--- config.mk ---
export PLATFORM = ihp-sg13g2
export DESIGN_NAME = fcr_initiator
export DESIGN_NICKNAME = d
export VERILOG_FILES = /design/src/rtl/fcr_pkg.sv /design/src/rtl/fcr_byte_sender.sv /design/src/rtl/fcr_initiator.sv
export SDC_FILE = /design/constraint.sdc
export NUM_CORES = 1
export LEC_CHECK = 0
export BUFFER_PORTS_ARGS = -buffer_cell sg13g2_buf_2
export CAP_MARGIN = 10
export CORE_ASPECT_RATIO = 0.7
export CORE_MARGIN = 35
export CORE_UTILIZATION = 46
export DETAILED_ROUTE_END_ITERATION = 10
export PLACE_DENSITY = 0.72
export SYNTH_ARGS = -nofsm -noshare
export SYNTH_HDL_FRONTEND = slang
export SYNTH_SLANG_ARGS = --single-unit
--- constraint.sdc ---
create_clock -name clk -period 1.1 [get_ports clk]
set_clock_uncertainty 0.05 [all_clocks]
set_input_delay 0 -clock clk [delete_from_list [all_inputs] [get_ports clk]]
set_output_delay 0 -clock clk [all_outputs]
set_load 0.02 [all_outputs]
--- src/rtl/fcr_pkg.sv ---
// Shared FCR link constants, FSM encoding and command-frame byte selection.
// Used by the initiator and by the fcr_ctrl responder.
package fcr_pkg;

  localparam logic [7:0] FCR_OP_RD = 8'h01;
  localparam logic [7:0] FCR_OP_WR = 8'h02;
  localparam logic [7:0] FCR_ACK   = 8'h06;

  localparam logic [2:0] FCR_RD_LEN = 3'd3;
  localparam logic [2:0] FCR_WR_LEN = 3'd5;

  localparam logic [2:0] StIdle    = 3'd0;
  localparam logic [2:0] StCmdReq  = 3'd1;
  localparam logic [2:0] StCmdGap  = 3'd2;
  localparam logic [2:0] StRspWait = 3'd3;
  localparam logic [2:0] StDone    = 3'd4;

  // Byte idx of a command frame; reads only ever use idx 0..2.
  function automatic logic [7:0] fcr_cmd_byte(input logic [2:0]  idx,
                                              input logic        wr,
                                              input logic [15:0] addr,
                                              input logic [15:0] wr_data);
    logic [7:0] b;
    case (idx)
      3'd0:    b = wr ? FCR_OP_WR : FCR_OP_RD;
      3'd1:    b = addr[15:8];
      3'd2:    b = addr[7:0];
      3'd3:    b = wr_data[15:8];
      3'd4:    b = wr_data[7:0];
      default: b = 8'h00;
    endcase
    return b;
  endfunction

endpackage

--- src/rtl/fcr_byte_sender.sv ---
// Req/ack sequencing for a single FCR command byte: load raises req with the byte,
// an ack seen while req is high drops req on that edge.
module fcr_byte_sender (
  input  logic       clk,
  input  logic       rst,
  input  logic       load,
  input  logic [7:0] load_byte,
  input  logic       ack,
  output logic       req,
  output logic [7:0] data,
  output logic       sent
);

  logic       req_q, req_d;
  logic [7:0] data_q, data_d;

  always_comb begin
    req_d  = req_q;
    data_d = data_q;
    if (load) begin
      req_d  = 1'b1;
      data_d = load_byte;
    end else if (req_q && ack) begin
      req_d = 1'b0;
    end
  end

  always_ff @(posedge clk) begin
    if (rst) begin
      req_q  <= 1'b0;
      data_q <= 8'h00;
    end else begin
      req_q  <= req_d;
      data_q <= data_d;
    end
  end

  assign req  = req_q;
  assign data = data_q;
  assign sent = req_q & ack;

endmodule

--- src/rtl/fcr_initiator.sv ---
// Host-side FCR initiator: serialises one register read/write into command bytes
// and collects the response bytes, with a per-byte response timeout.
module fcr_initiator
  import fcr_pkg::*;
#(
  parameter int unsigned P_TIMEOUT_CLKS = 50_000
) (
  input  logic        clk,
  input  logic        rst,
  input  logic        start,
  input  logic        wr,
  input  logic [15:0] addr,
  input  logic [15:0] wr_data,
  output logic        busy,
  output logic        done,
  output logic [15:0] rd_data,
  output logic        err_timeout,
  output logic        err_bad_rsp,
  output logic        cmd_byte_req,
  output logic [7:0]  cmd_byte_data,
  input  logic        cmd_byte_ack,
  input  logic        rsp_byte_req,
  input  logic [7:0]  rsp_byte_data,
  output logic        rsp_byte_ack
);

  localparam int unsigned     CntW    = $clog2(P_TIMEOUT_CLKS) + 1;
  localparam logic [CntW-1:0] TmoLast = CntW'(P_TIMEOUT_CLKS - 1);

  logic [2:0]      state_q, state_d;
  logic            wr_q, wr_d;
  logic [15:0]     addr_q, addr_d;
  logic [15:0]     wdata_q, wdata_d;
  logic [2:0]      idx_q, idx_d;
  logic            rsp_idx_q, rsp_idx_d;
  logic [7:0]      shadow_q, shadow_d;
  logic [15:0]     rd_data_q, rd_data_d;
  logic            err_to_q, err_to_d;
  logic            err_bad_q, err_bad_d;
  logic [CntW-1:0] tmo_q, tmo_d;
  logic            rsp_ack_q, rsp_ack_d;

  logic       load;
  logic [7:0] load_byte;
  logic       sent;
  logic       take;
  logic [2:0] last_idx;

  // Any presented byte is taken unless we acked last cycle; outside RspWait it is dropped.
  assign take     = rsp_byte_req & ~rsp_ack_q;
  assign last_idx = (wr_q ? FCR_WR_LEN : FCR_RD_LEN) - 3'd1;

  always_comb begin
    state_d   = state_q;
    wr_d      = wr_q;
    addr_d    = addr_q;
    wdata_d   = wdata_q;
    idx_d     = idx_q;
    rsp_idx_d = rsp_idx_q;
    shadow_d  = shadow_q;
    rd_data_d = rd_data_q;
    err_to_d  = err_to_q;
    err_bad_d = err_bad_q;
    tmo_d     = '0;
    rsp_ack_d = take;
    load      = 1'b0;
    load_byte = fcr_cmd_byte(idx_q, wr_q, addr_q, wdata_q);

    case (state_q)
      StIdle: begin
        if (start) begin
          state_d   = StCmdReq;
          wr_d      = wr;
          addr_d    = addr;
          wdata_d   = wr_data;
          idx_d     = 3'd0;
          err_to_d  = 1'b0;
          err_bad_d = 1'b0;
          load      = 1'b1;
          load_byte = fcr_cmd_byte(3'd0, wr, addr, wr_data);
        end
      end
      StCmdReq: begin
        if (sent) begin
          if (idx_q == last_idx) begin
            state_d   = StRspWait;
            rsp_idx_d = 1'b0;
          end else begin
            state_d = StCmdGap;
            idx_d   = idx_q + 3'd1;
          end
        end
      end
      StCmdGap: begin
        load    = 1'b1;
        state_d = StCmdReq;
      end
      StRspWait: begin
        if (take) begin
          if (wr_q) begin
            err_bad_d = (rsp_byte_data != FCR_ACK);
            state_d   = StDone;
          end else if (!rsp_idx_q) begin
            shadow_d  = rsp_byte_data;
            rsp_idx_d = 1'b1;
          end else begin
            // Commit only on a complete response so a timeout leaves rd_data intact.
            rd_data_d = {shadow_q, rsp_byte_data};
            state_d   = StDone;
          end
        end else if (tmo_q == TmoLast) begin
          err_to_d = 1'b1;
          state_d  = StDone;
        end else begin
          tmo_d = (tmo_q == '1) ? tmo_q : tmo_q + CntW'(1);
        end
      end
      StDone: begin
        state_d = StIdle;
      end
      default: begin
        state_d = StIdle;
      end
    endcase
  end

  always_ff @(posedge clk) begin
    if (rst) begin
      state_q   <= StIdle;
      wr_q      <= 1'b0;
      addr_q    <= 16'h0000;
      wdata_q   <= 16'h0000;
      idx_q     <= 3'd0;
      rsp_idx_q <= 1'b0;
      shadow_q  <= 8'h00;
      rd_data_q <= 16'h0000;
      err_to_q  <= 1'b0;
      err_bad_q <= 1'b0;
      tmo_q     <= '0;
      rsp_ack_q <= 1'b0;
    end else begin
      state_q   <= state_d;
      wr_q      <= wr_d;
      addr_q    <= addr_d;
      wdata_q   <= wdata_d;
      idx_q     <= idx_d;
      rsp_idx_q <= rsp_idx_d;
      shadow_q  <= shadow_d;
      rd_data_q <= rd_data_d;
      err_to_q  <= err_to_d;
      err_bad_q <= err_bad_d;
      tmo_q     <= tmo_d;
      rsp_ack_q <= rsp_ack_d;
    end
  end

  fcr_byte_sender u_sender (
    .clk       (clk),
    .rst       (rst),
    .load      (load),
    .load_byte (load_byte),
    .ack       (cmd_byte_ack),
    .req       (cmd_byte_req),
    .data      (cmd_byte_data),
    .sent      (sent)
  );

  assign busy         = (state_q == StCmdReq) || (state_q == StCmdGap) || (state_q == StRspWait);
  assign done         = (state_q == StDone);
  assign rd_data      = rd_data_q;
  assign err_timeout  = err_to_q;
  assign err_bad_rsp  = err_bad_q;
  assign rsp_byte_ack = rsp_ack_q;

endmodule

# Yosys cells after proc, flatten, opt, wreduce, memory -nomap -nowiden
# Cells that the tools add are included.
# totals
reg_bits	93
input_bits	46
output_inout_bits	30
word_cells	98
# classes
addsub	3
n_eq_ne	23
muxes	34
bitwise_logic	6
reduce_logical	18
# op_table
op	n
$pmux W8 S5	1
$mux W3	10
$reduce_and A4 Y1	6
$ne A2 B2 Y1 const B	9
$add A17 B1 Y17 const B	1
$eq A17 B16 Y1 const B	1
$eq A17 B17 Y1 const B	1
$mux W8	2
$mux W1	13
$eq A3 B2 Y1 const B	4
$pmux W3 S4	1
$ne A8 B3 Y1 const B	1
$pmux W1 S2	4
$reduce_bool A2 Y1	4
$eq A3 B1 Y1 const B	2
$eq A3 B3 Y1 const B	2
$logic_not A3 Y1	2
$pmux W3 S2	1
$reduce_and A5 Y1	1
$mux W2	2
$ne A4 B4 Y1 const B	1
$not A1 Y1	4
$reduce_or A4 Y1	1
$add A3 B1 Y3 const B	1
7 further kinds	9

# Logic depth before layout (Yosys ltp)
# Gate-level depths: netlist of the first run.
# logic_depth
word_depth	6
ltp_mapped	8
mapped_depth_nobuf	5

# Hierarchy
# A second synthesis of the first run with hierarchy kept.
# unflattened
hier_cells	525
area_unflattened_um2	8565.5
# modules_own_cells
module	instances	cells_each	area_each_um2	seq_area_each_um2
fcr_initiator	1	486	7852.4	4115.1
fcr_byte_sender	1	39	713.1	440.9

# Least setup slack after synthesis of the first run
# No wires, ideal clock.
# synth_timing
kind	reg-to-reg
start	register tmo_q[0]
end	register tmo_q[13]
setup_time_ns	0.121
arrival_time_ns	1.007
required_time_ns	0.929
slack_ns	-0.078
path_stages_with_launch	6
n_path_buf	0
synth_period_minus_slack_ns	1.178
path_cell_list	dfrbpq_1 > nand4_1 > nor3_2 > nand4_1 > mux2_1 > nor2b_1
# synth_between
elab_chain_len	2
elab_cells_between_ends	4
classes_between	add/sub: 1; eq/ne: 2; reduce/logical: 1
# synth_lines
item	line	rtl
start, declared	fcr_initiator.sv:40	logic [CntW-1:0] tmo_q, tmo_d;
start signal, assigned	fcr_initiator.sv:152	tmo_q <= tmo_d;
branches (longest 2 deep; another with $add A17 B1 Y17)	n/a	
# Several ways; the timed one is not identified.
# A chain may end at the register's enable or synchronous reset.

# Worst setup path after layout of the first run
# layout_timing
start	register tmo_q[6]
end	register tmo_q[12]
# Same word-level chain as after synthesis.

==> results of run 1 <==
[worst register-to-register path, delay by kind of cell (launching register included)]
family,cells,stage delay (ps)
AND/OR/NAND/NOR,4,490
buffers and inverters,2,240
flip-flops,1,190
XOR/XNOR,1,140
[per-layer routing]
metal | up-vias | part of all wire [%] | global-route usage (%)
Metal1 | 2304 | - | -
Metal4 | 3 | 4.5 | 0.2333
Metal5 | - | 0.21 | 0
Metal3 | 135 | 41 | 9.732
Metal2 | 2010 | 54 | 15.50
[what timing repair did]
action / 4_1_cts / 5_1_grt
resized for setup: 75 / 127
endpoints found under the setup margin: 85 / 91
setup buffers: 28 / 10
hold buffers: 45 / 0
endpoints found under the hold margin: 60 / 0
pin swaps: 44 / 43
[placed cells by master, fill, tap and decap left out, types with 11 or more instances in the layout]
cell type,instances
buf_2,94
tiehi,93
dfrbpq_1,86
nand2_2,76
buf_1,72
nand2_1,71
dlygate4sd3_1,45
a21oi_2,41
a21oi_1,33
buf_8,22
buf_16,21
nor2_1,19
o21ai_1,16
inv_1,13
nor2_2,13
nor3_2,11
[path summary, 6_finish.rpt]
kind	end	slack (ps)
setup / recovery	tmo_q[12]$_SDFFE_PP0N_	-130
hold / removal	wdata_q[0]$_SDFFE_PP0P_	200
setup reg to reg	tmo_q[12]$_SDFFE_PP0N_	-130
hold reg to reg	u_sender.data[7]$_SDFFE_PP0P_	240
[flip-flops by register name (all words and copies together) (netlist names)]
name / cells
idx_q: 3
rd_data: 16
u_sender.req: 1
wr_q: 1
rsp_byte_ack: 1
state_q: 3
err_bad_rsp: 1
shadow_q: 8
tmo_q: 17
err_timeout: 1
addr_q: 16
rsp_idx_q: 1
wdata_q: 16
u_sender.data: 8
[through the flow]
stage	setup TNS (ps)	area, sq um	total power, W	worst slack, ps
floorplan	-421.4	9038	0.005027	-71.31
global placement	-314.0	10000	0.005206	-42.91
detailed placement	-6074	10000	0.005222	-171.5
CTS	-869.6	12140	0.008728	-55.98
global route	-7114	12870	0.009114	-173.4
finish	-3247	12870	0.008883	-130.0
[logic make-up after synthesis]
logic type | after synthesis
xor gates and xnor gates | 7
other | 1
and+or+nand+nor | 243
DFF | 93
buffers and inverters | 46
AOI/OAI and AO/OA | 103
muxes | 10
[power by group]
part	switching (W)	internal (W)	total, W
combinational	0.000347	0.000411	0.000758
clock	0.00106	0.00231	0.00337
sequential	0.0000491	0.00471	0.00476
total	0.00146	0.00743	0.00888
[layout make-up]
class	instances	area (sq um)	share of cell area (%)
clock buffer	29	836.4	6.498
clock inverter	3	16.33	0.1268
inverter	11	61.69	0.4792
multi-input combinational	363	3926	30.50
sequential	93	4569	35.49
tie	93	675.0	5.243
timing repair buffer	228	2789	21.66
==> impl_metrics.csv, run 1 <==
group,metric,value,unit
detailed_routing,routed_wl,20.62,mm
sta,worst_pin_slew,272.0,ps
synthesis,syn_inst,503,
clock_network,cts_sinks,93,
synthesis,ys.warnings.count,1,
detailed_routing,dr_wl_metal3,8.550,mm
sta,rsz0062_at_grt,"yes",
synthesis,synth_xor_area_share,1.227,%
global_route,first_global_vias,4521,
synthesis,synth-seq-area-share,55.02,%
clock_network,numCtsBuffers,17,
synthesis,yosys_most_used_dff,"dfrbpq_1",
finish,nets,853,
die,initial_core_util,48.80,%
die,die_w,230.4,um
placement,dp_cells,713,
synthesis,ys_seq_elements,93,
synthesis,synthesis.area,8281,sq um
synthesis,yosysMostFrequentCell,"nand2_1",
flow_run,cap_viol_max_count,0,
synthesis,synth.distinct_cells,34,
sta,setup_violations,58,
placement,hpwl,14.56,mm
setup_path,critPathLaunch,"tmo_q[6]$_SDFFE_PP0N_",
setup_path,cp_top_family,"simple AND/OR/NAND/NOR gates",
run_status,status,"finished, violations left",
detailed_routing,drt_iter0_drc,197,
sta,setup_slack,-130.0,ps
placement,numPortBuffers,75,
synthesis,synth_compound_area_share,11.83,%
sta,maxClockFrequency,813.0,MHz
global_route,grt.total_usage,6.231,%
clock_network,cts_root_buffer,"buf_8",
die,io_pins,76,
setup_path,critPathRequiredTime,1220,ps
setup_path,path_depth,7,
setup_path,crit_chain,"nand4_1 > buf_2 > nor3_2 > buf_8 > nand4_1 > xor2_1 > nor2_1",
run_status,violations,"fanout limit, setup timing",
synthesis,synth_top_area_cell,"dfrbpq_1",
setup_path,critPathKind,"flip-flop to flip-flop",
detailed_routing,vias_per_cell,5.429,
worst_hold_path,hp-start,"wr_data[0]",
setup_path,critPathLaunchType,"flip-flop",
finish,diodes,0,
die,die-area,41990,sq um
worst_hold_path,hold_class,"input port to flip-flop",
global_route,grt_max_degree,17,
synthesis,synth_common_cells,"146 x nand2_1, 93 x dfrbpq_1, 73 x a21oi_1",
setup_path,slowest_stage,"dfrbpq_2",
finish,drive_gt1_share,36.46,%
global_route,grt_pass1_wl,29.89,mm
finish,stdcell_count,820,
detailed_routing,wl_per_cell,25.14,um
sta,max_slew_margin,89.15,%
die,die_h,182.3,um
clock_network,cts_htree_levels,4,
setup_path,r2r_cells,7,
sta,slew_viol_final,0,
sta,fin_crit_sh,111.8,%
die,nWellTaps,0,
placement,routabilityCongestion,0.5263,
finish,syn_to_final_growth,55.46,%
global_route,antenna_found_initial,0,
global_route,grt_overflow,0,
finish,nFillCells,686,
setup_path,cp-end-kind,"flip-flop",
setup_path,timing.rr.start,"tmo_q[6]$_SDFFE_PP0N_",
sta,holdWs,203.5,ps
synthesis,synth_top_area_share,55.02,%
sta,hold_viol,0,
setup_path,cp_common_cell,"nand4_1",
detailed_routing,drc,0,
synthesis,avgSynthCellArea,16.46,sq um
synthesis,synthMuxAreaShare,2.673,%
detailed_routing,wl_metal2,11.09,mm
die,core,16970,sq um
clock_network,clk_pin_slew,30,ps
synthesis,synth_comb_area_leader,"simple AND/OR/NAND/NOR gates",
power,leakage,370.9,nW
worst_hold_path,whs_path_depth,4,
detailed_routing,route.metal4.wl,932,um
setup_path,cp_data_arrival_time,1350,ps
power,power_density,690.0,nW/um^2
clock_network,clock_latency,300,ps
synthesis,yosys-top-cells-area,"dfrbpq_1 55%, nand2_1 13%, a21oi_1 8.0%",
setup_path,critical_path_buf_inv_count,2,
synthesis,yosys.area_share.simple,24.04,%
detailed_routing,vias,4452,
clock_network,clock_path_buffers,2,
sta,period_minus_slack,1230,ps
setup_path,path_max_fanout,6,
sta,drv_fanout,1,
setup_path,max_stage_delay,190,ps
die,fp-row-count,28,
detailed_routing,ant_nets,0,
finish,utilization,75.87,%
detailed_routing,dr.pass1.iters,4,
power,ir_worst_vdd,33.28,mV
clock_network,cts_tree,"done",
(Power assumes the default switching activity.)
==> inputs of run 2 (changes only) <==
- PLACE_DENSITY: 0.72 -> 0.69
- clock period: 1.1 -> 1.5 ns (I/O delays scaled with it)
==> run 2 against run 1 <==
The flow finishes with violations (fanout limit). Clock-buffer cell count down 12. Hold slack better by 3.8 ps. Routed wire length down 15%. Sequential share of layout area up 5.7 points. Register-to-register slack better by 250 ps. Cell area down 14%. Flip-flop and latch count unchanged. Combinational power down 52%. Via count down 11%. Worst setup slack better by 250 ps. Die area unchanged. Core utilization down 11 points.
==> impl_metrics.csv, run 2 (synthesized netlist as in run 1, its figures left out) <==
group,metric,value,unit
run_status,status,"finished, violations left",
run_status,violations,"fanout limit",
finish,nets,786,
sta,maxClockFrequency,725.9,MHz
detailed_routing,vias,3951,
finish,regArea,4556,sq um
clock_network,cts_root_buffer,"buf_8",
die,core,16970,sq um
setup_path,path_max_fanout,8,
clock_network,clock_latency,300,ps
power,ir_worst_vdd,10.47,mV
detailed_routing,wl_per_cell,23.60,um
detailed_routing,drc,0,
die,fp-row-count,28,
sta,max_slew_margin,88.77,%
setup_path,cp_top_family,"simple AND/OR/NAND/NOR gates",
sta,rsz0062_at_grt,"no",
detailed_routing,vias_per_cell,5.332,
finish,diodes,0,
global_route,grt_max_degree,17,
setup_path,critPathKind,"flip-flop to flip-flop",
setup_path,slowest_stage,"dfrbpq_1",
setup_path,critPathLaunchType,"flip-flop",
clock_network,cts_sinks,93,
power,power_density,559.3,nW/um^2
finish,multiInputGateArea,3293,sq um
sta,fin_crit_sh,91.84,%
finish,utilization,65.25,%
die,io_pins,76,
die,die-area,41990,sq um
die,initial_core_util,48.80,%
setup_path,critical_path_buf_inv_count,1,
global_route,grt_overflow,0,
clock_network,cts_htree_levels,4,
clock_network,clk_pin_slew,30,ps
clock_network,clock_path_buffers,2,
finish,nFillCells,830,
die,die_h,182.3,um
setup_path,reg2reg_slack,120,ps
worst_hold_path,hold_class,"input port to flip-flop",
setup_path,crit_chain,"nand3b_1 > nor3_2 > nor2b_1 > buf_1 > nand2_1 > a21oi_1",
placement,post-place-ws,148.1,ps
global_route,grt.total_usage,5.589,%
setup_path,critPathRequiredTime,1620,ps
sta,finalSetupTns,0,ps
finish,mostFrequentLayoutCells,"146 x nand2_1, 93 x dfrbpq_1, 93 x tiehi, 76 x buf_2, 73 x a21oi_1",
setup_path,max_stage_delay,240,ps
sta,setup_violations,0,
flow_run,cap_viol_max_count,0,
sta,setup_slack,122.4,ps
global_route,antenna_found_initial,0,
finish,syn_to_final_growth,33.70,%
global_route,first_global_vias,4159,
finish,largest_reg_flops,17,
global_route,grt_pass1_wl,27.07,mm
finish,drive_gt1_share,13.63,%
die,die_w,230.4,um
setup_path,cp_data_arrival_time,1490,ps
placement,numPortBuffers,75,
clock_network,post-cts-setup-buffers,0,
power,leakage,439.7,nW
setup_path,cp-end-kind,"flip-flop",
finish,final_common_cell,"nand2_1",
sta,worst_pin_slew,281.5,ps
clock_network,cts_tree,"done",
sta,slew_viol_final,0,
placement,hpwl,13.85,mm
sta,hold_viol,0,
detailed_routing,ant_nets,0,
detailed_routing,dr.pass1.iters,4,
detailed_routing,routed_wl,17.49,mm
detailed_routing,drt_iter0_drc,172,
finish,top_register,"tmo_q",
sta,period_minus_slack,1378,ps
placement,routabilityCongestion,0.5189,
die,nWellTaps,0,
clock_network,numCtsBuffers,17,
sta,drv_fanout,1,
[run 2: changes by cell type in the layout (fill, tap and decap cells not counted), sizes merged]
cell  change
buf      -79
[run 2: layout make-up]
type / instances / share of cell area, %
multi-input cells: 363 / 29.74
tie cells: 93 / 6.096
clock buffers: 17 / 6.768
inverters: 11 / 0.5408
clock inverters: 3 / 0.1475
repair buffers: 161 / 15.55
flip-flops and latches: 93 / 41.15
[run 2: path summary, 6_finish.rpt]
| check | start | end | cells past startpoint |
|---|---|---|---|
| setup / recovery | state_q[1]$_SDFFE_PP0P_ | shadow_q[0]$_SDFFE_PP0P_ | 6 |
| hold / removal | addr[9] | addr_q[9]$_SDFFE_PP0P_ | 4 |
| setup reg to reg | state_q[1]$_SDFFE_PP0P_ | shadow_q[0]$_SDFFE_PP0P_ | 6 |
| hold reg to reg | u_sender.data[2]$_SDFFE_PP0P_ | u_sender.data[2]$_SDFFE_PP0P_ | 2 |
[run 2: worst register-to-register path, stage by stage, from the launching register on]
cell and delay [ps]:
dfrbpq_1 240, nand3b_1 200, nor3_2 200, nor2b_1 190, buf_1 190, nand2_1 100, a21oi_1 80
[run 2: timing repair]
action	in CTS	in global routing
hold buffers	45	0
endpoints found under the hold margin	59	0
gates resized for setup	0	0
[run 2: metal layers]
| metal | part of all wire [%] | vias to the layer above | wire length, um | GRT usage, % |
|---|---|---|---|---|
| Metal1 | - | 2153 | - | - |
| Metal2 | 54 | 1738 | 9396 | 13.43 |
| Metal3 | 45 | 60 | 7850 | 9.286 |
| Metal4 | 1.4 | 0 | 240 | 0 |
| Metal5 | 0 | - | 0 | 0 |
[run 2: power breakdown]
part / switching (W) / internal (W) / total, W
clock network: 0.000740 / 0.00160 / 0.00234
logic: 0.000192 / 0.000175 / 0.000367
registers: 0.0000327 / 0.00345 / 0.00348
[run 2: per-stage QoR]
step           total power [W]  hold slack, ps  cells  area (sq um)
2_1_floorplan         0.003686           55.76    595          8949
3_3_place_gp          0.003797           123.2    676          9571
3_5_place_dp          0.003805           126.2    676          9571
4_1_cts               0.006225           179.1    741         11070
5_1_grt               0.006364           183.9    741         11070
6_report              0.006192           207.3    741         11070
